Note: the PDK is modified. The flow below ran on IHP SG13G2 with a modified .lib file, in which the cells' delays, pin capacitances and power were randomly rescaled. The results are therefore not those of the original IHP SG13G2. The other PDK files (.lef, .gds, wire RC) are unchanged.

File: src/rtl/m6502_ea_sequencer.sv
// Effective-address and operand-access sequencer for the m6502 core family.
// Resolves one addressing mode through byte-wide bus reads, then performs the data load or store.
module m6502_ea_sequencer #(
  parameter int          ADDR_WIDTH         = 16,
  parameter logic [15:0] ZP_BASE            = 16'h0000,
  parameter bit          JMP_IND_BUG        = 1'b1,
  parameter bit          PAGE_CROSS_PENALTY = 1'b1,
  parameter logic [15:0] RESET_VECTOR       = 16'hFFFC,
  localparam int         BW = (ADDR_WIDTH > 16) ? ADDR_WIDTH - 16 : 1
) (
  input  logic                  clk,
  input  logic                  reset_n,
  input  logic                  start,
  input  logic [3:0]            mode,
  input  logic [1:0]            op,
  input  logic [15:0]           pc_op,
  input  logic [7:0]            idx_x,
  input  logic [7:0]            idx_y,
  input  logic [BW-1:0]         bank,
  input  logic [7:0]            st_data,
  output logic                  busy,
  output logic                  done,
  output logic [15:0]           ea,
  output logic [7:0]            ld_data,
  output logic                  page_cross,
  output logic [ADDR_WIDTH-1:0] bus_addr,
  output logic                  bus_rd_req,
  output logic                  bus_wr_en,
  output logic [7:0]            bus_wr_data,
  input  logic [7:0]            bus_rd_data,
  input  logic                  bus_ready,
  output logic [2:0]            dbg_state
);

  // Bus handshake: a request (bus_rd_req or bus_wr_en) and bus_addr stay constant
  // until a cycle with bus_ready=1; that cycle completes the access and read data is
  // taken from bus_rd_data. At most one access is outstanding.

  typedef enum logic [2:0] {
    S_IDLE, S_OP1, S_OP2, S_PTR_LO, S_PTR_HI, S_PENALTY, S_DATA, S_DONE
  } state_t;

  localparam logic [3:0] M_IMM = 4'd0, M_Z = 4'd1, M_ZX = 4'd2, M_ZY = 4'd3,
                         M_ABS = 4'd4, M_ABSX = 4'd5, M_ABSY = 4'd6, M_INDX = 4'd7,
                         M_INDY = 4'd8, M_INDABS = 4'd9, M_RESET = 4'd10;
  localparam logic [1:0] OP_ADDR = 2'd0, OP_LOAD = 2'd1, OP_STORE = 2'd2;

  state_t        state_q, state_d, after_addr;
  logic [3:0]    mode_q, mode_d, mode_n;
  logic [1:0]    op_q, op_d, op_n;
  logic [15:0]   pc_q, pc_d;
  logic [7:0]    x_q, x_d, y_q, y_d, st_q, st_d;
  logic [BW-1:0] bank_q, bank_d;
  logic [7:0]    b1_q, b1_d, b2_q, b2_d, plo_q, plo_d, phi_q, phi_d;
  logic [15:0]   ea_q, ea_d;
  logic [7:0]    ld_q, ld_d;
  logic          pcx_q, pcx_d;

  logic [15:0]   a16, base, ea_calc;
  logic [7:0]    zx, zx1, z1, zidx, zsum, aidx;
  logic          rd, wr, use_bank, cross_calc;

  always_comb begin
    mode_n = (mode > M_RESET) ? M_IMM : mode;
    op_n   = (op == 2'd3) ? OP_LOAD : op;
    if (mode_n == M_INDABS || mode_n == M_RESET) op_n = OP_ADDR;
    else if (mode_n == M_IMM && op_n == OP_STORE) op_n = OP_LOAD;
  end

  always_comb begin
    state_d = state_q;
    mode_d  = mode_q;
    op_d    = op_q;
    pc_d    = pc_q;
    x_d     = x_q;
    y_d     = y_q;
    bank_d  = bank_q;
    st_d    = st_q;
    b1_d    = b1_q;
    b2_d    = b2_q;
    plo_d   = plo_q;
    phi_d   = phi_q;
    ea_d    = ea_q;
    ld_d    = ld_q;
    pcx_d   = pcx_q;
    a16      = 16'h0000;
    rd       = 1'b0;
    wr       = 1'b0;
    use_bank = 1'b0;
    zx  = b1_q + x_q;
    zx1 = zx + 8'd1;
    z1  = b1_q + 8'd1;

    // Access address for the current state; operand/pointer fetches stay in bank 0.
    case (state_q)
      S_OP1: begin
        rd  = 1'b1;
        a16 = pc_q;
      end
      S_OP2: begin
        rd  = 1'b1;
        a16 = pc_q + 16'd1;
      end
      S_PTR_LO: begin
        rd = 1'b1;
        case (mode_q)
          M_INDX:   a16 = ZP_BASE + {8'h00, zx};
          M_INDY:   a16 = ZP_BASE + {8'h00, b1_q};
          M_INDABS: a16 = {b2_q, b1_q};
          default:  a16 = RESET_VECTOR;
        endcase
      end
      S_PTR_HI: begin
        rd = 1'b1;
        case (mode_q)
          M_INDX:   a16 = ZP_BASE + {8'h00, zx1};
          M_INDY:   a16 = ZP_BASE + {8'h00, z1};
          M_INDABS: a16 = JMP_IND_BUG ? {b2_q, z1} : ({b2_q, b1_q} + 16'd1);
          default:  a16 = RESET_VECTOR + 16'd1;
        endcase
      end
      S_DATA: begin
        a16      = ea_q;
        use_bank = (mode_q != M_IMM);
        rd       = (op_q == OP_LOAD);
        wr       = (op_q == OP_STORE);
      end
      default: ;
    endcase

    if (bus_ready && rd) begin
      case (state_q)
        S_OP1:    b1_d  = bus_rd_data;
        S_OP2:    b2_d  = bus_rd_data;
        S_PTR_LO: plo_d = bus_rd_data;
        S_PTR_HI: phi_d = bus_rd_data;
        S_DATA:   ld_d  = bus_rd_data;
        default: ;
      endcase
    end

    // Address from the bytes as they stand after this cycle's capture.
    zidx = (mode_q == M_ZX) ? x_q : ((mode_q == M_ZY) ? y_q : 8'h00);
    aidx = (mode_q == M_ABSX) ? x_q : ((mode_q == M_ABSY) ? y_q : 8'h00);
    zsum = b1_d + zidx;
    base = 16'h0000;
    cross_calc = 1'b0;
    case (mode_q)
      M_Z, M_ZX, M_ZY: ea_calc = ZP_BASE + {8'h00, zsum};
      M_ABS, M_ABSX, M_ABSY: begin
        base       = {b2_d, b1_d};
        ea_calc    = base + {8'h00, aidx};
        cross_calc = (mode_q != M_ABS) && (ea_calc[15:8] != base[15:8]);
      end
      M_INDY: begin
        base       = {phi_d, plo_d};
        ea_calc    = base + {8'h00, y_q};
        cross_calc = (ea_calc[15:8] != base[15:8]);
      end
      M_INDX, M_INDABS, M_RESET: ea_calc = {phi_d, plo_d};
      default: ea_calc = ea_q;
    endcase

    if (op_q == OP_ADDR) after_addr = S_DONE;
    else if (cross_calc && PAGE_CROSS_PENALTY) after_addr = S_PENALTY;
    else after_addr = S_DATA;

    if (state_q == S_OP1 || state_q == S_OP2 || state_q == S_PTR_LO || state_q == S_PTR_HI) begin
      ea_d  = ea_calc;
      pcx_d = cross_calc;
    end

    case (state_q)
      S_IDLE: begin
        if (start) begin
          mode_d = mode_n;
          op_d   = op_n;
          pc_d   = pc_op;
          x_d    = idx_x;
          y_d    = idx_y;
          bank_d = bank;
          st_d   = st_data;
          pcx_d  = 1'b0;
          if (mode_n == M_IMM) begin
            ea_d    = pc_op;
            state_d = (op_n == OP_ADDR) ? S_DONE : S_DATA;
          end else if (mode_n == M_RESET) begin
            state_d = S_PTR_LO;
          end else begin
            state_d = S_OP1;
          end
        end
      end
      S_OP1: begin
        if (bus_ready) begin
          case (mode_q)
            M_Z, M_ZX, M_ZY:                 state_d = after_addr;
            M_INDX, M_INDY:                  state_d = S_PTR_LO;
            default:                         state_d = S_OP2;
          endcase
        end
      end
      S_OP2: begin
        if (bus_ready) state_d = (mode_q == M_INDABS) ? S_PTR_LO : after_addr;
      end
      S_PTR_LO:  if (bus_ready) state_d = S_PTR_HI;
      S_PTR_HI:  if (bus_ready) state_d = after_addr;
      S_PENALTY: state_d = S_DATA;
      S_DATA:    if (bus_ready) state_d = S_DONE;
      S_DONE:    state_d = S_IDLE;
      default:   state_d = S_IDLE;
    endcase
  end

  always_ff @(posedge clk) begin
    if (!reset_n) begin
      state_q <= S_IDLE;
      mode_q  <= M_IMM;
      op_q    <= OP_ADDR;
      pc_q    <= 16'h0000;
      x_q     <= 8'h00;
      y_q     <= 8'h00;
      bank_q  <= '0;
      st_q    <= 8'h00;
      b1_q    <= 8'h00;
      b2_q    <= 8'h00;
      plo_q   <= 8'h00;
      phi_q   <= 8'h00;
      ea_q    <= 16'h0000;
      ld_q    <= 8'h00;
      pcx_q   <= 1'b0;
    end else begin
      state_q <= state_d;
      mode_q  <= mode_d;
      op_q    <= op_d;
      pc_q    <= pc_d;
      x_q     <= x_d;
      y_q     <= y_d;
      bank_q  <= bank_d;
      st_q    <= st_d;
      b1_q    <= b1_d;
      b2_q    <= b2_d;
      plo_q   <= plo_d;
      phi_q   <= phi_d;
      ea_q    <= ea_d;
      ld_q    <= ld_d;
      pcx_q   <= pcx_d;
    end
  end

  generate
    if (ADDR_WIDTH > 16) begin : g_bank
      assign bus_addr = {(use_bank ? bank_q : {BW{1'b0}}), a16};
    end else begin : g_nobank
      assign bus_addr = a16;
    end
  endgenerate

  assign busy        = (state_q != S_IDLE);
  assign done        = (state_q == S_DONE);
  assign ea          = ea_q;
  assign ld_data     = ld_q;
  assign page_cross  = pcx_q;
  assign bus_rd_req  = rd;
  assign bus_wr_en   = wr;
  assign bus_wr_data = wr ? st_q : 8'h00;
  assign dbg_state   = state_q;

endmodule

File: config.mk
export PLATFORM = ihp-sg13g2
export DESIGN_NAME = m6502_ea_sequencer
export DESIGN_NICKNAME = d
export VERILOG_FILES = /design/src/rtl/m6502_ea_sequencer.sv
export SDC_FILE = /design/constraint.sdc
export NUM_CORES = 1
export LEC_CHECK = 0
export ABC_AREA = 1
export BUFFER_PORTS_ARGS = -buffer_cell sg13g2_buf_2
export CORE_MARGIN = 20
export CORE_UTILIZATION = 49
export CTS_BUF_LIST = sg13g2_buf_4 sg13g2_buf_8
export DETAILED_ROUTE_END_ITERATION = 8
export LIB_FILES = /design/modified/sg13g2_stdcell_typ_1p20V_25C.lib
export PLACE_DENSITY = 0.7
export SYNTH_ARGS = -nofsm -noshare
export SYNTH_HDL_FRONTEND = slang
export SYNTH_SLANG_ARGS = --single-unit
File: constraint.sdc
create_clock -name clk -period 5.4 [get_ports clk]
set_clock_uncertainty 0.15 [all_clocks]
set_input_delay 0.27 -clock clk [delete_from_list [all_inputs] [get_ports clk]]
set_output_delay 0.27 -clock clk [all_outputs]
set_load 0.05 [all_outputs]
File: ihp-sg13g2_excerpts/config.mk
# Some lines of ihp-sg13g2/config.mk
# A value set with ?= is a default, which the design's own settings replace.
export DONT_USE_CELLS += \
sg13g2_lgcp_1 \
sg13g2_sighold \
sg13g2_slgcp_1 \
sg13g2_dfrbp_2
export CORE_MARGIN ?= 17.5
export PLACE_DENSITY ?= 0.65
export MIN_ROUTING_LAYER    ?= Metal2
export MAX_ROUTING_LAYER    ?= Metal5
File: ihp-sg13g2_excerpts/tech.lef
# Some lines of ihp-sg13g2/lef/sg13g2_tech.lef
LAYER Metal2
  TYPE ROUTING ;
  DIRECTION VERTICAL ;
  PITCH 0.48 ;
  WIDTH 0.20 ;
END Metal2
LAYER Metal3
  TYPE ROUTING ;
  DIRECTION HORIZONTAL ;
  PITCH 0.42 ;
  WIDTH 0.20 ;
END Metal3
LAYER Metal4
  TYPE ROUTING ;
  DIRECTION VERTICAL ;
  PITCH 0.48 ;
  WIDTH 0.20 ;
END Metal4
LAYER Metal5
  TYPE ROUTING ;
  DIRECTION HORIZONTAL ;
  PITCH 0.42 ;
  WIDTH 0.20 ;
END Metal5
# Some lines of ihp-sg13g2/lef/sg13g2_stdcell.lef
SITE CoreSite
  CLASS CORE ;
  SIZE 0.48 BY 3.78 ;
END CoreSite
File: ihp-sg13g2_excerpts/setRC.tcl
# Some lines of ihp-sg13g2/setRC.tcl
# Resistance in kohm and capacitance in pF, per um of wire. Final timing uses extracted values instead.
set_layer_rc -layer Metal2 -resistance 2.53519E-03 -capacitance 1.69121E-04
set_layer_rc -layer Metal3 -resistance 1.54329E-03 -capacitance 1.82832E-04
set_layer_rc -layer Metal4 -resistance 6.31424E-04 -capacitance 1.66454E-04
set_layer_rc -layer Metal5 -resistance 6.84051E-04 -capacitance 8.57431E-05
set_wire_rc -signal -resistance 2.07259E-03 -capacitance 1.73072E-04
set_wire_rc -clock -resistance 2.48603E-03 -capacitance 1.44812E-04
File: ihp-sg13g2_excerpts/modified/cells.lib
/* Modified .lib (not the original IHP SG13G2 values) */
/* An excerpt, not the whole library; the values are the modified ones that the flow read. Cells:
   for some kinds of gate, the type with the most instances after synthesis of run 1. Some cells of
   the worst setup path after synthesis of run 1 are included. Delay tables are given for some arcs
   of that path, cut to the rows and columns near its slews and loads. Further tables are examples,
   with their first few index points only. Everything else is left out. */
/* /design/modified/sg13g2_stdcell_typ_1p20V_25C.lib (modified) */
library (sg13g2_stdcell_typ_1p20V_25C) {
  delay_model : table_lookup;
  capacitive_load_unit (1,pf);
  leakage_power_unit : "1pW";
  time_unit : "1ns";
  voltage_unit : "1V";
  input_threshold_pct_fall : 50;
  input_threshold_pct_rise : 50;
  nom_voltage : 1.2;
  output_threshold_pct_fall : 50;
  output_threshold_pct_rise : 50;
  slew_lower_threshold_pct_fall : 20;
  slew_lower_threshold_pct_rise : 20;
  slew_upper_threshold_pct_fall : 80;
  slew_upper_threshold_pct_rise : 80;
  power_lut_template (POWER_7x7ds1) {
    variable_1 : input_transition_time;
    variable_2 : total_output_net_capacitance;
  }
  lu_table_template (TIMING_DELAY_7x7ds1) {
    variable_1 : input_net_transition;
    variable_2 : total_output_net_capacitance;
  }
  power_lut_template (passive_POWER_7x1ds1) {
    variable_1 : input_transition_time;
  }
  cell (sg13g2_a21oi_1) {
    area : 9.072;
    cell_leakage_power : 51.5147;
    pin (Y) {
      direction : "output";
      function : "!((A1*A2)+B1)";
      max_capacitance : 0.3;
      timing () {
        related_pin : "A1";
        timing_sense : negative_unate;
        timing_type : combinational;
        cell_rise (TIMING_DELAY_7x7ds1) {
          index_1 ("0.0186, 0.0966, 0.174");
          index_2 ("0.001, 0.0234");
          values ( \
            "0.0928822, 0.353832", \
            "0.143843, 0.418101", \
            "0.171738, 0.472135" \
          );
        }
      }
    }
    pin (A1) {
      direction : "input";
      capacitance : 0.00349615;
    }
    pin (A2) {
      direction : "input";
      capacitance : 0.00353741;
    }
    pin (B1) {
      direction : "input";
      capacitance : 0.00333882;
    }
  }
  cell (sg13g2_and2_1) {
    area : 9.072;
    cell_leakage_power : 101.831;
    pin (X) {
      direction : "output";
      function : "(A*B)";
      max_capacitance : 0.3;
      timing () {
        related_pin : "A";
        timing_sense : positive_unate;
        timing_type : combinational;
        cell_rise (TIMING_DELAY_7x7ds1) {
          index_1 ("0.0186, 0.0966, 0.174");
          index_2 ("0.001, 0.0234, 0.039");
          values ( \
            "0.112043, 0.228289, 0.302147", \
            "0.166443, 0.284334, 0.358064", \
            "0.202143, 0.32143, 0.395541" \
          );
        }
      }
    }
    pin (A) {
      direction : "input";
      capacitance : 0.00236458;
    }
    pin (B) {
      direction : "input";
      capacitance : 0.00235859;
    }
  }
  cell (sg13g2_buf_1) {
    area : 7.2576;
    cell_leakage_power : 44.1268;
    pin (X) {
      direction : "output";
      function : "A";
      max_capacitance : 0.3;
    }
    pin (A) {
      direction : "input";
      capacitance : 0.00181071;
    }
  }
  cell (sg13g2_buf_16) {
    area : 45.36;
    pin (X) {
      direction : "output";
      function : "A";
      max_capacitance : 4.8;
      timing () {
        related_pin : "A";
        timing_sense : positive_unate;
        timing_type : combinational;
        cell_rise (TIMING_DELAY_7x7ds1) {
          index_1 ("0.3294, 0.6408");
          index_2 ("0.001, 0.3744");
          values ( \
            "0.168885, 0.258468", \
            "0.222563, 0.323403" \
          );
        }
      }
    }
    pin (A) {
      direction : "input";
      capacitance : 0.0136399;
    }
  }
  cell (sg13g2_dfrbpq_1) {
    area : 48.9888;
    cell_leakage_power : 367.572;
    pin (Q) {
      direction : "output";
      function : "IQ";
      max_capacitance : 0.3;
      timing () {
        related_pin : "CLK";
        timing_sense : non_unate;
        timing_type : rising_edge;
        cell_rise (TIMING_DELAY_7x7ds1) {
          index_1 ("0.0186, 0.0966");
          index_2 ("0.039, 0.0648");
          values ( \
            "0.394659, 0.501746", \
            "0.45167, 0.558223" \
          );
        }
      }
    }
    pin (CLK) {
      direction : "input";
      capacitance : 0.00252041;
      internal_power () {
        rise_power (passive_POWER_7x1ds1) {
          index_1 ("0.0186, 0.0966, 0.174");
          values ( \
            "0.0128143, 0.0123662, 0.0123968" \
          );
        }
      }
    }
    pin (D) {
      direction : "input";
      capacitance : 0.00129185;
    }
    pin (RESET_B) {
      direction : "input";
      capacitance : 0.00462886;
    }
    ff (IQ,IQN) {
      clear : "RESET_B'";
      clocked_on : "CLK";
      next_state : "D";
    }
  }
  cell (sg13g2_inv_1) {
    area : 5.4432;
    cell_leakage_power : 40.322;
    pin (Y) {
      direction : "output";
      function : "!(A)";
      max_capacitance : 0.3;
    }
    pin (A) {
      direction : "input";
      capacitance : 0.00249468;
    }
  }
  cell (sg13g2_inv_8) {
    area : 18.144;
    pin (Y) {
      direction : "output";
      function : "!(A)";
      max_capacitance : 2.4;
      timing () {
        related_pin : "A";
        timing_sense : negative_unate;
        timing_type : combinational;
        cell_fall (TIMING_DELAY_7x7ds1) {
          index_1 ("0.0186, 0.0966, 0.174, 0.3294");
          index_2 ("0.001, 0.1872");
          values ( \
            "0.0274118, 0.124381", \
            "0.0534659, 0.202764", \
            "0.0665979, 0.261151", \
            "0.082941, 0.348493" \
          );
        }
      }
    }
    pin (A) {
      direction : "input";
      capacitance : 0.0195321;
    }
  }
  cell (sg13g2_nand2_1) {
    area : 7.2576;
    cell_leakage_power : 66.6214;
    pin (Y) {
      direction : "output";
      function : "!(A*B)";
      max_capacitance : 0.3;
    }
    pin (A) {
      direction : "input";
      capacitance : 0.00343426;
    }
    pin (B) {
      direction : "input";
      capacitance : 0.00354396;
    }
  }
  cell (sg13g2_nand3_1) {
    area : 9.072;
    pin (Y) {
      direction : "output";
      function : "!(A*B*C)";
      max_capacitance : 0.3;
      timing () {
        related_pin : "A";
        timing_sense : negative_unate;
        timing_type : combinational;
        cell_fall (TIMING_DELAY_7x7ds1) {
          index_1 ("0.0966, 0.174");
          index_2 ("0.001, 0.0234");
          values ( \
            "0.0867757, 0.271351", \
            "0.107042, 0.315411" \
          );
        }
      }
    }
    pin (A) {
      direction : "input";
      capacitance : 0.00342693;
    }
    pin (B) {
      direction : "input";
      capacitance : 0.00358129;
    }
    pin (C) {
      direction : "input";
      capacitance : 0.00354521;
    }
  }
  cell (sg13g2_nor2_1) {
    area : 7.2576;
    cell_leakage_power : 37.3156;
    pin (Y) {
      direction : "output";
      function : "!(A+B)";
      max_capacitance : 0.3;
      internal_power () {
        related_pin : "B";
        rise_power (POWER_7x7ds1) {
          index_1 ("0.0186, 0.0966, 0.174");
          index_2 ("0.001, 0.0234, 0.039");
          values ( \
            "0.00191086, 0.00226826, 0.00227041", \
            "0.0018395, 0.00205158, 0.00208197", \
            "0.00197131, 0.00203266, 0.00204895" \
          );
        }
      }
    }
    pin (A) {
      direction : "input";
      capacitance : 0.00276702;
    }
    pin (B) {
      direction : "input";
      capacitance : 0.00265634;
    }
  }
  cell (sg13g2_nor2b_1) {
    area : 9.072;
    pin (Y) {
      direction : "output";
      function : "!(A+!B_N)";
      max_capacitance : 0.3;
      timing () {
        related_pin : "A";
        timing_sense : negative_unate;
        timing_type : combinational;
        cell_fall (TIMING_DELAY_7x7ds1) {
          index_1 ("0.0186, 0.0966, 0.174");
          index_2 ("0.001, 0.0234, 0.039");
          values ( \
            "0.0266752, 0.0899293, 0.132017", \
            "0.0525566, 0.146141, 0.191885", \
            "0.0664672, 0.188063, 0.241771" \
          );
        }
      }
    }
    pin (A) {
      direction : "input";
      capacitance : 0.00266037;
    }
    pin (B_N) {
      direction : "input";
      capacitance : 0.002062;
    }
  }
  cell (sg13g2_o21ai_1) {
    area : 9.072;
    cell_leakage_power : 65.8528;
    pin (Y) {
      direction : "output";
      function : "!((A1+A2)*B1)";
      max_capacitance : 0.3;
      timing () {
        related_pin : "A1";
        timing_sense : negative_unate;
        timing_type : combinational;
        cell_rise (TIMING_DELAY_7x7ds1) {
          index_1 ("0.0186, 0.0966, 0.174");
          index_2 ("0.001, 0.0234");
          values ( \
            "0.100931, 0.337677", \
            "0.143976, 0.386608", \
            "0.171965, 0.428485" \
          );
        }
      }
      internal_power () {
        related_pin : "B1";
        rise_power (POWER_7x7ds1) {
          index_1 ("0.0186, 0.0966");
          index_2 ("0.001, 0.0234, 0.039");
          values ( \
            "0.00172614, 0.00224959, 0.00224182", \
            "0.00156982, 0.00200902, 0.00204874" \
          );
        }
      }
    }
    pin (A1) {
      direction : "input";
      capacitance : 0.00360756;
    }
    pin (A2) {
      direction : "input";
      capacitance : 0.00357444;
    }
    pin (B1) {
      direction : "input";
      capacitance : 0.0034343;
    }
  }
  cell (sg13g2_tiehi) {
    area : 7.2576;
    cell_leakage_power : 43.5496;
    pin (L_HI) {
      direction : "output";
      function : "1";
    }
  }
  cell (sg13g2_xnor2_1) {
    area : 14.5152;
    cell_leakage_power : 146.075;
    pin (Y) {
      direction : "output";
      function : "!(A^B)";
      max_capacitance : 0.3;
      timing () {
        related_pin : "A";
        timing_sense : non_unate;
        timing_type : combinational;
        cell_rise (TIMING_DELAY_7x7ds1) {
          index_1 ("0.0186, 0.0966, 0.174");
          index_2 ("0.001, 0.0234");
          values ( \
            "0.0924734, 0.316906", \
            "0.139294, 0.371591", \
            "0.16838, 0.418824" \
          );
        }
      }
    }
    pin (A) {
      direction : "input";
      capacitance : 0.0047223;
    }
    pin (B) {
      direction : "input";
      capacitance : 0.00427418;
    }
  }
}
# results with the modified .lib
-- Word level (Yosys, flattened, before mapping)
Index checks and enable logic that the tools add are counted.
- flip-flop bits (word level): 106
- input port bits: 59
- output and inout bits: 56
- word-level logic and storage cells: 119
- add/subtract/negate cells: 7
- magnitude comparators: 1
- equal/unequal tests: 32
- multiplexer cells: 45
- reductions and logical operators: 20
- operators by type and width (kind ; count):
    $mux W8 ; 13
    $pmux W16 S3 ; 2
    $pmux W16 S5 ; 1
    $mux W16 ; 4
    $pmux W16 S4 ; 1
    $add A16 B8 Y16 ; 2
    $mux W3 ; 8
    $pmux W3 S8 ; 1
    $eq A4 B4 Y1 const B ; 5
    $add A16 B1 Y16 const B ; 1
    $add A8 B1 Y8 const B ; 2
    $add A8 B8 Y8 ; 2
    $eq A4 B3 Y1 const B ; 4
    $ne A8 B8 Y1 ; 2
    $eq A3 B3 Y1 const B ; 4
    $mux W2 ; 6
    $ne A2 B2 Y1 const B ; 6
    $reduce_or A3 Y1 ; 3
    $eq A4 B2 Y1 const B ; 2
    $eq A2 B2 Y1 const B ; 3
    $eq A3 B2 Y1 const B ; 2
    $pmux W3 S2 ; 1
    $reduce_and A6 Y1 ; 1
    $mux W1 ; 5
    other kinds (16) ; 24

-- Logic depth before layout (Yosys ltp)
Gate-level depths: netlist of run 1.
- depth after elaboration: 14
- gate-level depth with buffers: 28
- mapped depth without buffers: 28

-- Worst setup path before layout of run 1
No wires, ideal clock.
- kind: register to register
- from: reg state_q[1] (netlist: dbg_state[1])
- to: reg ea_q[15] (netlist: ea[15])
- library setup time: 180 ps
- data arrival time: 3186 ps
- path slack: 1884 ps
- stages on the path, launching flop included: 26
- path buffers: 1
- period minus slack after synthesis: 3516 ps
- cells stage by stage: dfrbpq_1 -> buf_16 -> inv_8 -> nor2_2 -> inv_4 -> nor2_2 -> nor2_2 -> nand2_2 -> inv_8 -> nand2_2 -> nand2_2 -> nor2_2 -> nor2_1 -> nand2b_1 -> inv_2 -> nand3_1 -> nor3_2 -> nand3_1 -> nor3_2 -> nor2b_1 -> nor2b_2 -> nor2b_1 -> nor3_2 -> nor2b_2 -> nor2b_2 -> nor2b_2
- word-level cells in the longest chain between the ends: 11
- ends and longest elaborated chain (element ; line ; source):
    start: declaration ; 48 ; state_t state_q, state_d, after_addr;
    start signal: assignment ; 233 ; state_q <= state_d;
    $eq A3 B1 Y1, or another cell as far along ; 95 ; case (state_q)
    $reduce_or A4 Y1 (no source line) ; n/a ;
    $pmux W1 S2 (*) ; 95 ;
    via bus_rd_req ; 27 ; output logic bus_rd_req,
    $logic_and A1 B1 Y1 (*) ; 131 ; if (bus_ready && rd) begin
    $mux W8 ; 131 ;
    $add A16 B8 Y16, on equally long branches ; 157, 152 ;
    $pmux W16 S4 (*) ; 148 ; case (mode_q)
    $mux W16 (*) ; 168 ; if (state_q == S_OP1 || state_q == S_OP2 || state_q == S_PTR_LO || state_q == S_PTR_HI) begin
    $mux W16 ; 184 ; if (mode_n == M_IMM) begin
    $mux W16 ; 175 ; if (start) begin
    $mux W16 (*) ; 173 ; case (state_q)
    end signal: assignment ; 229 ; ea_q <= 16'h0000;
    end signal: assignment ; 245 ; ea_q <= ea_d;
    end: declaration ; 55 ; logic [15:0] ea_q, ea_d;
The timed path passes the listed nets; every way through them passes the cells marked *.
A chain may end at the register's enable or synchronous reset.

-- Worst setup path after layout of run 1
- from: reg state_q[1] (netlist: dbg_state[1])
- to: reg ea_q[13] (netlist: ea[13])
- word-level cells in the longest chain between the ends: 11
- ends and longest elaborated chain (element ; line):
    $eq A3 B1 Y1, or another cell as far along ; 95, 132, 168
    $reduce_or A4 Y1 (no source line) ; n/a
    $pmux W1 S2 ; 95
    $logic_and A1 B1 Y1 ; 131
    $mux W8 ; 131
    $add A16 B8 Y16, on equally long branches ; 157, 152
    $pmux W16 S4 ; 148
    $mux W16 ; 168
    $mux W16 ; 184
    $mux W16 ; 175
    $mux W16 (*) ; 173
Every way passes the cells marked *; elsewhere a longest branch is shown, timed or not.

-- Use of the excerpt's cells after synthesis of run 1
- instances and area (cell type ; count ; total area (um^2)):
    nor2_1 ; 262 ; 1901.5
    inv_1 ; 148 ; 805.6
    nand2_1 ; 125 ; 907.2
    o21ai_1 ; 115 ; 1043.3
    dfrbpq_1 ; 106 ; 5192.8
    nand3_1 ; 51 ; 462.7
    nor2b_1 ; 50 ; 453.6
    a21oi_1 ; 46 ; 417.3
    buf_1 ; 44 ; 319.3
    xnor2_1 ; 13 ; 188.7
    and2_1 ; 3 ; 27.2
    inv_8 ; 2 ; 36.3
    buf_16 ; 1 ; 45.4
    tiehi ; 1 ; 7.3
    other types (24) ; 232 ; 2595.0
    all cells ; 1199 ; 14403.1

-- Worst setup path after synthesis of run 1, arc by arc
No wires, ideal clock.
- kind: register to register
- launch clock arrival: 0.0000 ns
- arcs (cell type ; arc ; edge in and out ; input slew (ns) ; load (pF) ; arc delay (ns) ; arrival at the output (ns)):
    dfrbpq_1 ; CLK->Q ; rise->rise ; 0.0000 ; 0.0639 ; 0.4844 ; 0.4844
    buf_16 ; A->X ; rise->rise ; 0.3953 ; 0.0394 ; 0.1897 ; 0.6741
    inv_8 ; A->Y ; rise->fall ; 0.0447 ; 0.0199 ; 0.0478 ; 0.7219
    nor2_2 ; B->Y ; fall->rise ; 0.0316 ; 0.0173 ; 0.1046 ; 0.8265
    inv_4 ; A->Y ; rise->fall ; 0.1096 ; 0.0076 ; 0.0683 ; 0.8948
    nor2_2 ; B->Y ; fall->rise ; 0.0461 ; 0.0295 ; 0.1576 ; 1.0524
    nor2_2 ; B->Y ; rise->fall ; 0.1701 ; 0.0134 ; 0.1016 ; 1.1540
    nand2_2 ; A->Y ; fall->rise ; 0.0699 ; 0.0432 ; 0.1353 ; 1.2893
    inv_8 ; A->Y ; rise->fall ; 0.1360 ; 0.0183 ; 0.0761 ; 1.3655
    nand2_2 ; A->Y ; fall->rise ; 0.0538 ; 0.0602 ; 0.1562 ; 1.5216
    nand2_2 ; A->Y ; rise->fall ; 0.1741 ; 0.0099 ; 0.1110 ; 1.6327
    nor2_2 ; B->Y ; fall->rise ; 0.0837 ; 0.0218 ; 0.1488 ; 1.7815
    [... 2 more ...] ; n/a ; n/a ; n/a ; n/a ; n/a ; n/a
    inv_2 ; A->Y ; fall->rise ; 0.0976 ; 0.0074 ; 0.0806 ; 2.0759
    nand3_1 ; B->Y ; rise->fall ; 0.0639 ; 0.0080 ; 0.1405 ; 2.2164
    nor3_2 ; B->Y ; fall->rise ; 0.1209 ; 0.0095 ; 0.1626 ; 2.3790
    nand3_1 ; A->Y ; rise->fall ; 0.1275 ; 0.0166 ; 0.2305 ; 2.6095
    nor3_2 ; C->Y ; fall->rise ; 0.2109 ; 0.0055 ; 0.1364 ; 2.7459
    nor2b_1 ; A->Y ; rise->fall ; 0.1207 ; 0.0050 ; 0.0752 ; 2.8211
    nor2b_2 ; A->Y ; fall->rise ; 0.0512 ; 0.0027 ; 0.0545 ; 2.8756
    nor2b_1 ; A->Y ; rise->fall ; 0.0438 ; 0.0052 ; 0.0488 ; 2.9245
    nor3_2 ; B->Y ; fall->rise ; 0.0392 ; 0.0053 ; 0.1104 ; 3.0349
    nor2b_2 ; A->Y ; rise->fall ; 0.0959 ; 0.0050 ; 0.0566 ; 3.0915
    nor2b_2 ; A->Y ; fall->rise ; 0.0371 ; 0.0053 ; 0.0594 ; 3.1510
    nor2b_2 ; A->Y ; rise->fall ; 0.0528 ; 0.0013 ; 0.0353 ; 3.1863
- data arrival time: 3.1863 ns
- required time: 5.0704 ns
- path slack: 1.8842 ns

# results with the modified .lib
==> reports/qor.yml, run 1 <==
critical_path:
  ff2ff_path_depth: 24
  end_kind: "flip-flop"
  crit_type: "reg2reg"
  r2r_start: "dbg_state[1]$_SDFFE_PN0P_"
  cp-start-kind: "flip-flop"
  r2r_slack_ns: 1.16
  worst_r2r_endpoint: "ea[13]$_SDFF_PN0_"
  arrival_ns: 4.15
  crit_fanout: 8
  cp.required_ns: 5.31
routing:
  wl_metal3_um: 17300
  wl_metal2_um: 16200
  drt-wirelength-per-cell_um: 24.5
  drc_errors: 0
  firstDrtPassIters: 5
  metal4WireLength_um: 1660
  finalWirelength_um: 35100
  ant_nets: 0
  vias: 8095
  vias_per_cell: 5.65
  drt-initial-drc-count: 410
grt:
  grt_pass1_wl_um: 52700
  grt.total_usage: 0.104
  grt_start_max_net_pins: 17
  grt_pass1_vias: 7874
  antenna_found_initial: 0
  overflow: 0
sta:
  worst_pin_slew_ns: 0.712
  finalCritPeriodShare: 0.785
  rsz0062_at_grt: "false"
  finalMaxSlewViolations: 0
  tns_ns: 0
  maxSlewHeadroom: 0.716
  setup_viol: 0
  layout_min_cycle_time_ns: 4.24
  fmax_mhz: 236
  drv_fanout: 1
  hold_viol_final: 0
finish:
  antenna_cells: 0
  fin_nets: 1487
  postLayoutCellArea_sq_um: 16400
  syn_to_final_growth_pct: 13.8
  layout-drive-gt1-share: 0.139
floorplan:
  taps: 0
  die_h_um: 211
  dieArea_sq_um: 44700
  coreArea_sq_um: 28400
  rows: 44
  io_pins: 115
  die_x_um: 211
  initial_utilization: 0.507
clocking:
  cts-root-buf: "buf_8"
  cts_sinks: 106
  hold_buffers: 0
  htree_levels: 4
  cts_tree: "done"
  path_clk_slew_ns: 0.04
  cts_buffer_depth: 2
  cts_setup_buffers: 0
  cts_resized: 0
  numCtsBuffers: 17
  clk-insertion-delay-late_ns: 0.25
place:
  place_congestion: 0.555
  numPortBuffers: 113
  dpl_cell_area_sq_um: 16000
  hpwl_um: 29100
yosys:
  syn_inst: 1199
  synthSimpleGateAreaFrac: 0.362
  syn_avg_cell_area_sq_um: 12.0
  yosysWarnings: 1
  syn_area_sq_um: 14400
  ys_ff_latch: 106
  synth_mux_area_frac: 0
  synth_compound_area_frac: 0.138
  ys_types: 38
  synth_xor_area_frac: 0.0252
  synth_comb_area_leader: "simple AND/OR/NAND/NOR gates"
  synth_ff_type: "dfrbpq_1"
  seq_area_frac_synth: 0.361
job:
  drv_cap: 0
power:
  power_density_nw_per_um2: 182
  power.leakage_nw: 568
  peakVddDrop_mv: 5.81
outcome:
  status: "finished with violations"
  violations: "max-fanout violations"
min_path:
  min_to: "st_q[6]$_SDFFE_PN0P_"
  hp-start: "st_data[6]"
  hold_path.class: "in2reg"
  whs_path_depth: 3
per-layer routing:
| layer | share of wire | vias to the layer above | global-route usage |
|---|---|---|---|
| Metal1 | - | 4254 | - |
| Metal2 | 0.46 | 3591 | 0.235 |
| Metal3 | 0.49 | 248 | 0.184 |
| Metal4 | 0.047 | 2 | 0.00139 |
| Metal5 | 0.00051 | - | 0 |
layout make-up:
type,count,area (sq um)
Sequential cell,106,5190
Clock inverter,6,32.7
Inverter,171,1030
Multi-Input combinational cell,861,7570
Tie cell,106,769
Fill cell,1701,12000
Timing Repair Buffer,165,1400
Clock buffer,17,401
layout by cell type (no fill, tap or decap):
cell type / count
a21o_1: 2
a21oi_1: 46
a21oi_2: 1
a221oi_1: 6
a22oi_1: 37
and2_1: 3
and3_1: 1
buf_1: 52
buf_2: 113
buf_8: 17
dfrbpq_1: 106
inv_1: 154
inv_16: 1
inv_2: 18
inv_4: 2
inv_8: 2
nand2_1: 125
nand2_2: 7
nand2b_1: 30
nand2b_2: 1
nand3_1: 51
nand3b_1: 8
nand4_1: 9
nor2_1: 262
nor2_2: 17
nor2b_1: 50
nor2b_2: 11
nor3_1: 43
nor3_2: 8
nor4_1: 2
nor4_2: 1
o21ai_1: 115
tiehi: 106
xnor2_1: 13
xor2_1: 12
power by group:
group	internal, W	switching [W]
clock	0.000203	0.000185
sequential	0.00144	0.0000743
combinational	0.000315	0.000771
worst max path at each step:
stage | slack (ns) | to | startpoint | depth (start not counted)
floorplan | 1.88 | ea[15]$_SDFF_PN0_ | dbg_state[1]$_SDFFE_PN0P_ | 25
global placement | 1.33 | ea[13]$_SDFF_PN0_ | dbg_state[1]$_SDFFE_PN0P_ | 24
detailed placement | 1.26 | ea[13]$_SDFF_PN0_ | dbg_state[1]$_SDFFE_PN0P_ | 24
CTS | 1.24 | ea[13]$_SDFF_PN0_ | dbg_state[1]$_SDFFE_PN0P_ | 24
global route | 0.80 | ea[13]$_SDFF_PN0_ | dbg_state[1]$_SDFFE_PN0P_ | 24
finish | 1.16 | ea[13]$_SDFF_PN0_ | dbg_state[1]$_SDFFE_PN0P_ | 24
synthesized netlist by cell type, types with 11 or more instances:
library cell,n,share of area
dfrbpq_1,106,0.36
nor2_1,262,0.13
nor2b_2,11,0.0097
nor2_2,17,0.013
o21ai_1,115,0.072
a22oi_1,37,0.028
nand3_1,51,0.032
buf_1,44,0.022
nand2b_1,30,0.019
xnor2_1,13,0.013
nand2_1,125,0.063
a21oi_1,46,0.029
nor3_1,43,0.027
nor2b_1,50,0.031
inv_1,148,0.056
inv_2,18,0.0091
xor2_1,12,0.012
registers in the layout, indices dropped and copies added, names as in the netlist:
| register | flops |
|---|---|
| ld_data | 8 |
| y_q | 8 |
| x_q | 8 |
| dbg_state | 3 |
| op_q | 2 |
| ea | 16 |
| st_q | 8 |
| mode_q | 4 |
| b1_q | 8 |
| phi_q | 8 |
| b2_q | 8 |
| plo_q | 8 |
| page_cross | 1 |
| pc_q | 16 |
critical path, stage by stage, from the launching register on:
cell and delay (ns):
dfrbpq_1 0.42, nor2_1 0.11, inv_1 0.11, nor2_1 0.54
nor2_2 0.23, nand2_2 0.27, inv_8 0.09, nand2_2 0.08
nand2_2 0.10, nor2_2 0.11, buf_1 0.19, nor2_1 0.07
nand2b_1 0.17, inv_2 0.10, nand3_1 0.16, nor3_2 0.18
nand3_1 0.29, nor2_2 0.13, inv_2 0.09, nand3_1 0.06
o21ai_1 0.13, nor2_2 0.09, nor2_2 0.07, nor2b_2 0.06
nor2_1 0.04
cell families after synthesis:
family,after synthesis
AOI/OAI and AO/OA,207
xor gates and xnor gates,25
buffers and inverters,231
DFF,106
other,1
and+or+nand+nor,629
through the flow:
stage                     hold WS, ns  worst slack (ns)  power [W]  utilization  cells
after floorplan                 0.271              1.88    0.00231            -   1304
after global placement          0.283              1.33    0.00258        0.562   1409
after detailed placement        0.289              1.26    0.00260        0.562   1409
after CTS                      0.0731              1.24    0.00298        0.577   1432
after global routing           0.0692             0.796    0.00312        0.577   1432
final                           0.100              1.16    0.00299        0.577   1432
Note: power is estimated with default switching activity, not from simulation.
==> inputs of run 2 (changes only) <==
--- a/config.mk
+++ b/config.mk
@@ -12,7 +12,7 @@
 export CTS_BUF_LIST = sg13g2_buf_4 sg13g2_buf_8
 export DETAILED_ROUTE_END_ITERATION = 8
 export LIB_FILES = /design/modified/sg13g2_stdcell_typ_1p20V_25C.lib
-export PLACE_DENSITY = 0.7
+export PLACE_DENSITY = 0.73
 export SYNTH_ARGS = -nofsm -noshare
 export SYNTH_HDL_FRONTEND = slang
 export SYNTH_SLANG_ARGS = --single-unit
==> constraint.sdc (replaced) <==
create_clock -name clk -period 3.9 [get_ports clk]
set_clock_uncertainty 0.15 [all_clocks]
set_input_delay 0.195 -clock clk [delete_from_list [all_inputs] [get_ports clk]]
set_output_delay 0.195 -clock clk [all_outputs]
set_load 0.05 [all_outputs]
# results with the modified .lib
==> reports/qor.yml, run 2 (synthesis gave the netlist of run 1 again) <==
outcome:
  status: "finished with violations"
  violations: "max-fanout violations"
sta:
  finalCritPeriodShare: 0.917
  maxSlewHeadroom: 0.769
  tns_ns: 0
  fmax_mhz: 279
  layout_min_cycle_time_ns: 3.58
  worst_pin_slew_ns: 0.579
  timing.hold.ws_ns: 0.0264
  drv_fanout: 1
  finalMaxSlewViolations: 0
  hold_viol_final: 0
  setup_viol: 0
clocking:
  htree_levels: 4
  path_clk_slew_ns: 0.03
  clk-insertion-delay-late_ns: 0.25
  cts_buffer_depth: 2
  numCtsBuffers: 17
  cts_sinks: 106
  cts-root-buf: "buf_8"
  cts_tree: "done"
routing:
  wl_metal3_um: 16900
  firstDrtPassIters: 4
  drt-wirelength-per-cell_um: 23.7
  drc_errors: 0
  wl_metal2_um: 16600
  vias_per_cell: 5.53
  vias: 8209
  finalWirelength_um: 35100
  ant_nets: 0
  drt-initial-drc-count: 401
  metal4WireLength_um: 1650
grt:
  grt.total_usage: 0.104
  overflow: 0
  grt_pass1_wl_um: 52800
  grt_start_max_net_pins: 17
  grt_pass1_vias: 7979
  antenna_found_initial: 0
power:
  power.leakage_nw: 540
  internal_power_w: 0.00275
  p_sw_w: 0.00142
  power.share.clock: 0.129
  power_frac_seq: 0.502
  p_comb_frac: 0.369
  peakVddDrop_mv: 3.89
  power_density_nw_per_um2: 245
  switching_share: 0.341
  p_total_w: 0.00417
critical_path:
  cp-start-kind: "flip-flop"
  crit_type: "reg2reg"
  crit_fanout: 8
  arrival_ns: 3.49
  end_kind: "flip-flop"
  cp.required_ns: 3.81
finish:
  multi_input_area_sq_um: 7640
  mostFrequentLayoutCells: "nor2_1 (251), inv_1 (152), nand2_1 (122), buf_2 (116), o21ai_1 (115)"
  fillers: 1673
  fin_nets: 1539
  antenna_cells: 0
  layout-drive-gt1-share: 0.152
  syn_to_final_growth_pct: 18.1
  ff_latch_area_sq_um: 5200
  final_common_cell: "nor2_1"
floorplan:
  rows: 44
  die_h_um: 211
  coreArea_sq_um: 28400
  io_pins: 115
  initial_utilization: 0.507
  taps: 0
  dieArea_sq_um: 44700
  die_x_um: 211
place:
  numPortBuffers: 113
  place_congestion: 0.544
  hpwl_um: 28900
job:
  drv_cap: 0
min_path:
  hold_path.class: "in2reg"
run 2: cell types whose count changed in the layout (fill, tap and decap cells not counted), moves of 11 or more:
cell | previous run | this run
nor2_2 | 17 | 28
buf_1 | 52 | 86
dlygate4sd3_1 | 0 | 13
nor2_1 | 262 | 251
run 2: worst max-delay path: stages (launching register included):
cell and delay [ns]:
dfrbpq_1 0.36, buf_1 0.16, nor2_1 0.07, inv_1 0.09, nor2_1 0.15, buf_1 0.26
inv_2 0.30, nor2_2 0.17, buf_1 0.17, buf_1 0.20, nor2_1 0.07, nand2b_1 0.16
inv_1 0.15, nand3_1 0.17, buf_2 0.14, nor2_2 0.09, nor2b_1 0.08, nor3_1 0.17
nor3_2 0.10, nor2_2 0.06, nor2b_1 0.05, nor2_1 0.06
run 2: worst paths after layout:
kind | from | endpoint | slack [ns] | depth (start not counted)
min | idx_y[7] | y_q[7]$_SDFFE_PN0P_ | 0.03 | 3
max reg2reg | dbg_state[1]$_SDFFE_PN0P_ | ea[14]$_SDFF_PN0_ | 0.32 | 21
max | dbg_state[1]$_SDFFE_PN0P_ | ea[14]$_SDFF_PN0_ | 0.32 | 21
min reg2reg | page_cross$_SDFF_PN0_ | page_cross$_SDFF_PN0_ | 0.31 | 2
run 2: power groups by stage:
stage	combinational, W	clock [W]	sequential, W
floorplan	0.00105	0	0.00214
global placement	0.00147	0	0.00210
detailed placement	0.00149	0	0.00211
CTS	0.00150	0.000545	0.00209
global route	0.00168	0.000589	0.00211
finish	0.00154	0.000537	0.00209
run 2: stage by stage:
| stage | std cells | instance area, sq um | setup slack (ns) | util |
|---|---|---|---|---|
| after floorplan | 1304 | 15200 | 0.384 | - |
| after global placement | 1427 | 16100 | 0.375 | 0.566 |
| after detailed placement | 1427 | 16100 | 0.228 | 0.566 |
| after CTS | 1460 | 16700 | 0.0239 | 0.588 |
| after global routing | 1484 | 17000 | -0.00794 | 0.598 |
| final | 1484 | 17000 | 0.322 | 0.598 |
run 2: layout make-up:
cell class,instances,area share
Clock buffer,17,0.0236
Clock inverter,6,0.00192
Inverter,171,0.0607
Multi-Input combinational cell,861,0.449
Sequential cell,106,0.306
Tie cell,106,0.0452
Timing Repair Buffer,217,0.114
run 2: per-layer routing:
layer	track usage	vias to the layer above	share of wire
Metal5	0	-	0.0010
Metal2	0.241	3587	0.47
Metal1	-	4358	-
Metal4	0.00198	2	0.047
Metal3	0.179	262	0.48
run 2: repair_timing:
action / CTS / global route
hold endpoints to repair: 10 / 3
setup endpoints to repair: 2 / 12
setup buffers: 0 / 21
gates cloned: 0 / 0
gates resized for setup: 3 / 24
hold buffers: 10 / 3
pin swaps: 0 / 12
==> inputs of run 3 (changes only) <==
--- a/config.mk
+++ b/config.mk
@@ -7,12 +7,15 @@
 export LEC_CHECK = 0
 export ABC_AREA = 1
 export BUFFER_PORTS_ARGS = -buffer_cell sg13g2_buf_2
+export CELL_PAD_IN_SITES_DETAIL_PLACEMENT = 0
+export CELL_PAD_IN_SITES_GLOBAL_PLACEMENT = 2
 export CORE_MARGIN = 20
-export CORE_UTILIZATION = 49
+export CORE_UTILIZATION = 36
 export CTS_BUF_LIST = sg13g2_buf_4 sg13g2_buf_8
 export DETAILED_ROUTE_END_ITERATION = 8
 export LIB_FILES = /design/modified/sg13g2_stdcell_typ_1p20V_25C.lib
-export PLACE_DENSITY = 0.73
+export PLACE_DENSITY = 0.83
+export REMOVE_ABC_BUFFERS = 1
 export SYNTH_ARGS = -nofsm -noshare
 export SYNTH_HDL_FRONTEND = slang
 export SYNTH_SLANG_ARGS = --single-unit
==> constraint.sdc (replaced) <==
create_clock -name clk -period 3.3 [get_ports clk]
set_clock_uncertainty 0.15 [all_clocks]
set_input_delay 0.165 -clock clk [delete_from_list [all_inputs] [get_ports clk]]
set_output_delay 0.165 -clock clk [all_outputs]
set_load 0.05 [all_outputs]
# results with the modified .lib
==> reports/qor.yml, run 3 (synthesis gave the netlist of run 1 again) <==
finish:
  fin_nets: 1768
  mostFrequentLayoutCells: "buf_1 (252), nor2_1 (201), inv_1 (144), buf_2 (138), o21ai_1 (115)"
  layout-drive-gt1-share: 0.227
  fillers: 2516
  final_common_cell: "buf_1"
  fin_cells: 1713
  syn_to_final_growth_pct: 36.6
  antenna_cells: 0
floorplan:
  rows: 52
  die_x_um: 240
  die_h_um: 240
  dieArea_sq_um: 57600
  coreArea_sq_um: 39200
  io_pins: 115
  initial_utilization: 0.367
  taps: 0
routing:
  vias_per_cell: 5.21
  drc_errors: 0
  ant_nets: 0
  finalWirelength_um: 40500
  drt-wirelength-per-cell_um: 23.6
  drt-initial-drc-count: 426
  vias: 8928
  firstDrtPassIters: 5
clocking:
  cts_buffer_depth: 2
  path_clk_slew_ns: 0.04
  numCtsBuffers: 17
  htree_levels: 4
  cts_sinks: 106
  cts_tree: "done"
  cts-root-buf: "buf_8"
  clk-insertion-delay-late_ns: 0.25
sta:
  setup_slack_ns: -0.0324
  worst_pin_slew_ns: 0.525
  fmax_mhz: 300
  layout_min_cycle_time_ns: 3.33
  rsz0062_at_grt: "true"
  setup_viol: 1
  maxSlewHeadroom: 0.791
  finalCritPeriodShare: 1.01
  drv_fanout: 1
  timing.hold.ws_ns: 0.0422
  finalMaxSlewViolations: 0
  hold_viol_final: 0
grt:
  antenna_found_initial: 0
  overflow: 0
  grt_pass1_wl_um: 59300
  grt_pass1_vias: 8839
  grt_start_max_net_pins: 17
  grt.total_usage: 0.0901
min_path:
  hp-start: "pc_op[15]"
  whs_path_depth: 3
  hold_path.class: "in2reg"
  min_to: "pc_q[15]$_SDFFE_PN0P_"
critical_path:
  cp_common_cell: "nor2_2"
  critPathSlowestCell: "dfrbpq_2"
  r2r_start: "dbg_state[2]$_SDFFE_PN0P_"
  worst_r2r_endpoint: "ea[12]$_SDFF_PN0_"
  crit_type: "reg2reg"
  max_stage_delay_ns: 0.35
  r2r_slack_ns: -0.03
  arrival_ns: 3.26
  end_kind: "flip-flop"
  cp.required_ns: 3.22
  crit_fanout: 3
  ff2ff_path_depth: 30
  cp-start-kind: "flip-flop"
place:
  placedCellCount: 1590
  place_congestion: 0.500
  numPortBuffers: 113
  hpwl_um: 32300
  pre_cts_ws_ns: -0.264
job:
  drv_cap: 0
outcome:
  status: "finished with violations"
  violations: "max-fanout violations, negative setup slack"
power:
  power.leakage_nw: 915
  p_sw_w: 0.00184
  power.share.clock: 0.126
  p_comb_frac: 0.409
  peakVddDrop_mv: 9.69
  switching_share: 0.348
  internal_power_w: 0.00344
  power_density_nw_per_um2: 269
  power_frac_seq: 0.465
[run 3: cell types whose count changed in the layout (fill, tap and decap cells not counted), sizes merged]
cell         change
buf            +204
dlygate4sd3     +25
[run 3: what timing repair did]
item	CTS	global route
endpoints found under the setup margin	21	25
setup buffers	32	39
hold endpoints to repair	40	1
cloned	0	0
gates resized for setup	55	132
hold buffers	37	1
pin swaps	23	66
[run 3: how the worst max path moves through the flow]
stage          slack [ns]                   endpoint                 startpoint
4_1_cts            -0.006               bus_addr[15]       pc_q[1]$_SDFFE_PN0P_
3_5_place_dp        -0.26  dbg_state[1]$_SDFFE_PN0P_  dbg_state[2]$_SDFFE_PN0P_
6_report            -0.03          ea[12]$_SDFF_PN0_  dbg_state[2]$_SDFFE_PN0P_
2_1_floorplan       -0.85          ea[15]$_SDFF_PN0_  dbg_state[1]$_SDFFE_PN0P_
5_1_grt             -0.26           ea[2]$_SDFF_PN0_  dbg_state[2]$_SDFFE_PN0P_
3_3_place_gp        -0.10  dbg_state[1]$_SDFFE_PN0P_  dbg_state[2]$_SDFFE_PN0P_
[run 3: power by group through the flow]
stage,Combinational (W),Clock [W],Sequential (W)
after floorplan,0.00114,0,0.00256
after global placement,0.00190,0,0.00247
after detailed placement,0.00191,0,0.00247
after CTS,0.00202,0.000697,0.00246
after global routing,0.00236,0.000742,0.00247
final,0.00216,0.000668,0.00246
[run 3: routing by layer]
metal	vias to the layer above	routed length, um	GRT usage	share of wire
Metal1	4817	-	-	-
Metal2	3894	20700	0.214	0.51
Metal3	210	18500	0.153	0.46
Metal4	7	1270	0	0.031
Metal5	-	52	0	0.0013
[run 3: final cells by class]
type                       count  area (sq um)  share of cell area
clock buffer                  17           401              0.0204
sequential                   106          5210               0.265
inverter                     171          1050              0.0532
multi-input combinational    861          8150               0.414
tie                          106           769              0.0391
timing repair buffer         446          4070               0.207
clock inverter                 6          32.7             0.00166
[run 3: stage by stage]
step | total power, W | area, sq um | util | setup TNS [ns]
4_1_cts | 0.00517 | 18800 | 0.480 | -0.00658
6_report | 0.00529 | 19700 | 0.501 | -0.0324
5_1_grt | 0.00557 | 19700 | 0.501 | -3.73
3_3_place_gp | 0.00437 | 17300 | 0.441 | -0.409
3_5_place_dp | 0.00439 | 17300 | 0.441 | -1.61
2_1_floorplan | 0.00370 | 14600 | - | -23.35
[run 3: critical path, delay by kind of cell, from the launching register on]
kind	cells	cell delay (ns)
buffers and inverters	6	0.58
DFF	1	0.35
and+or+nand+nor	24	2.05
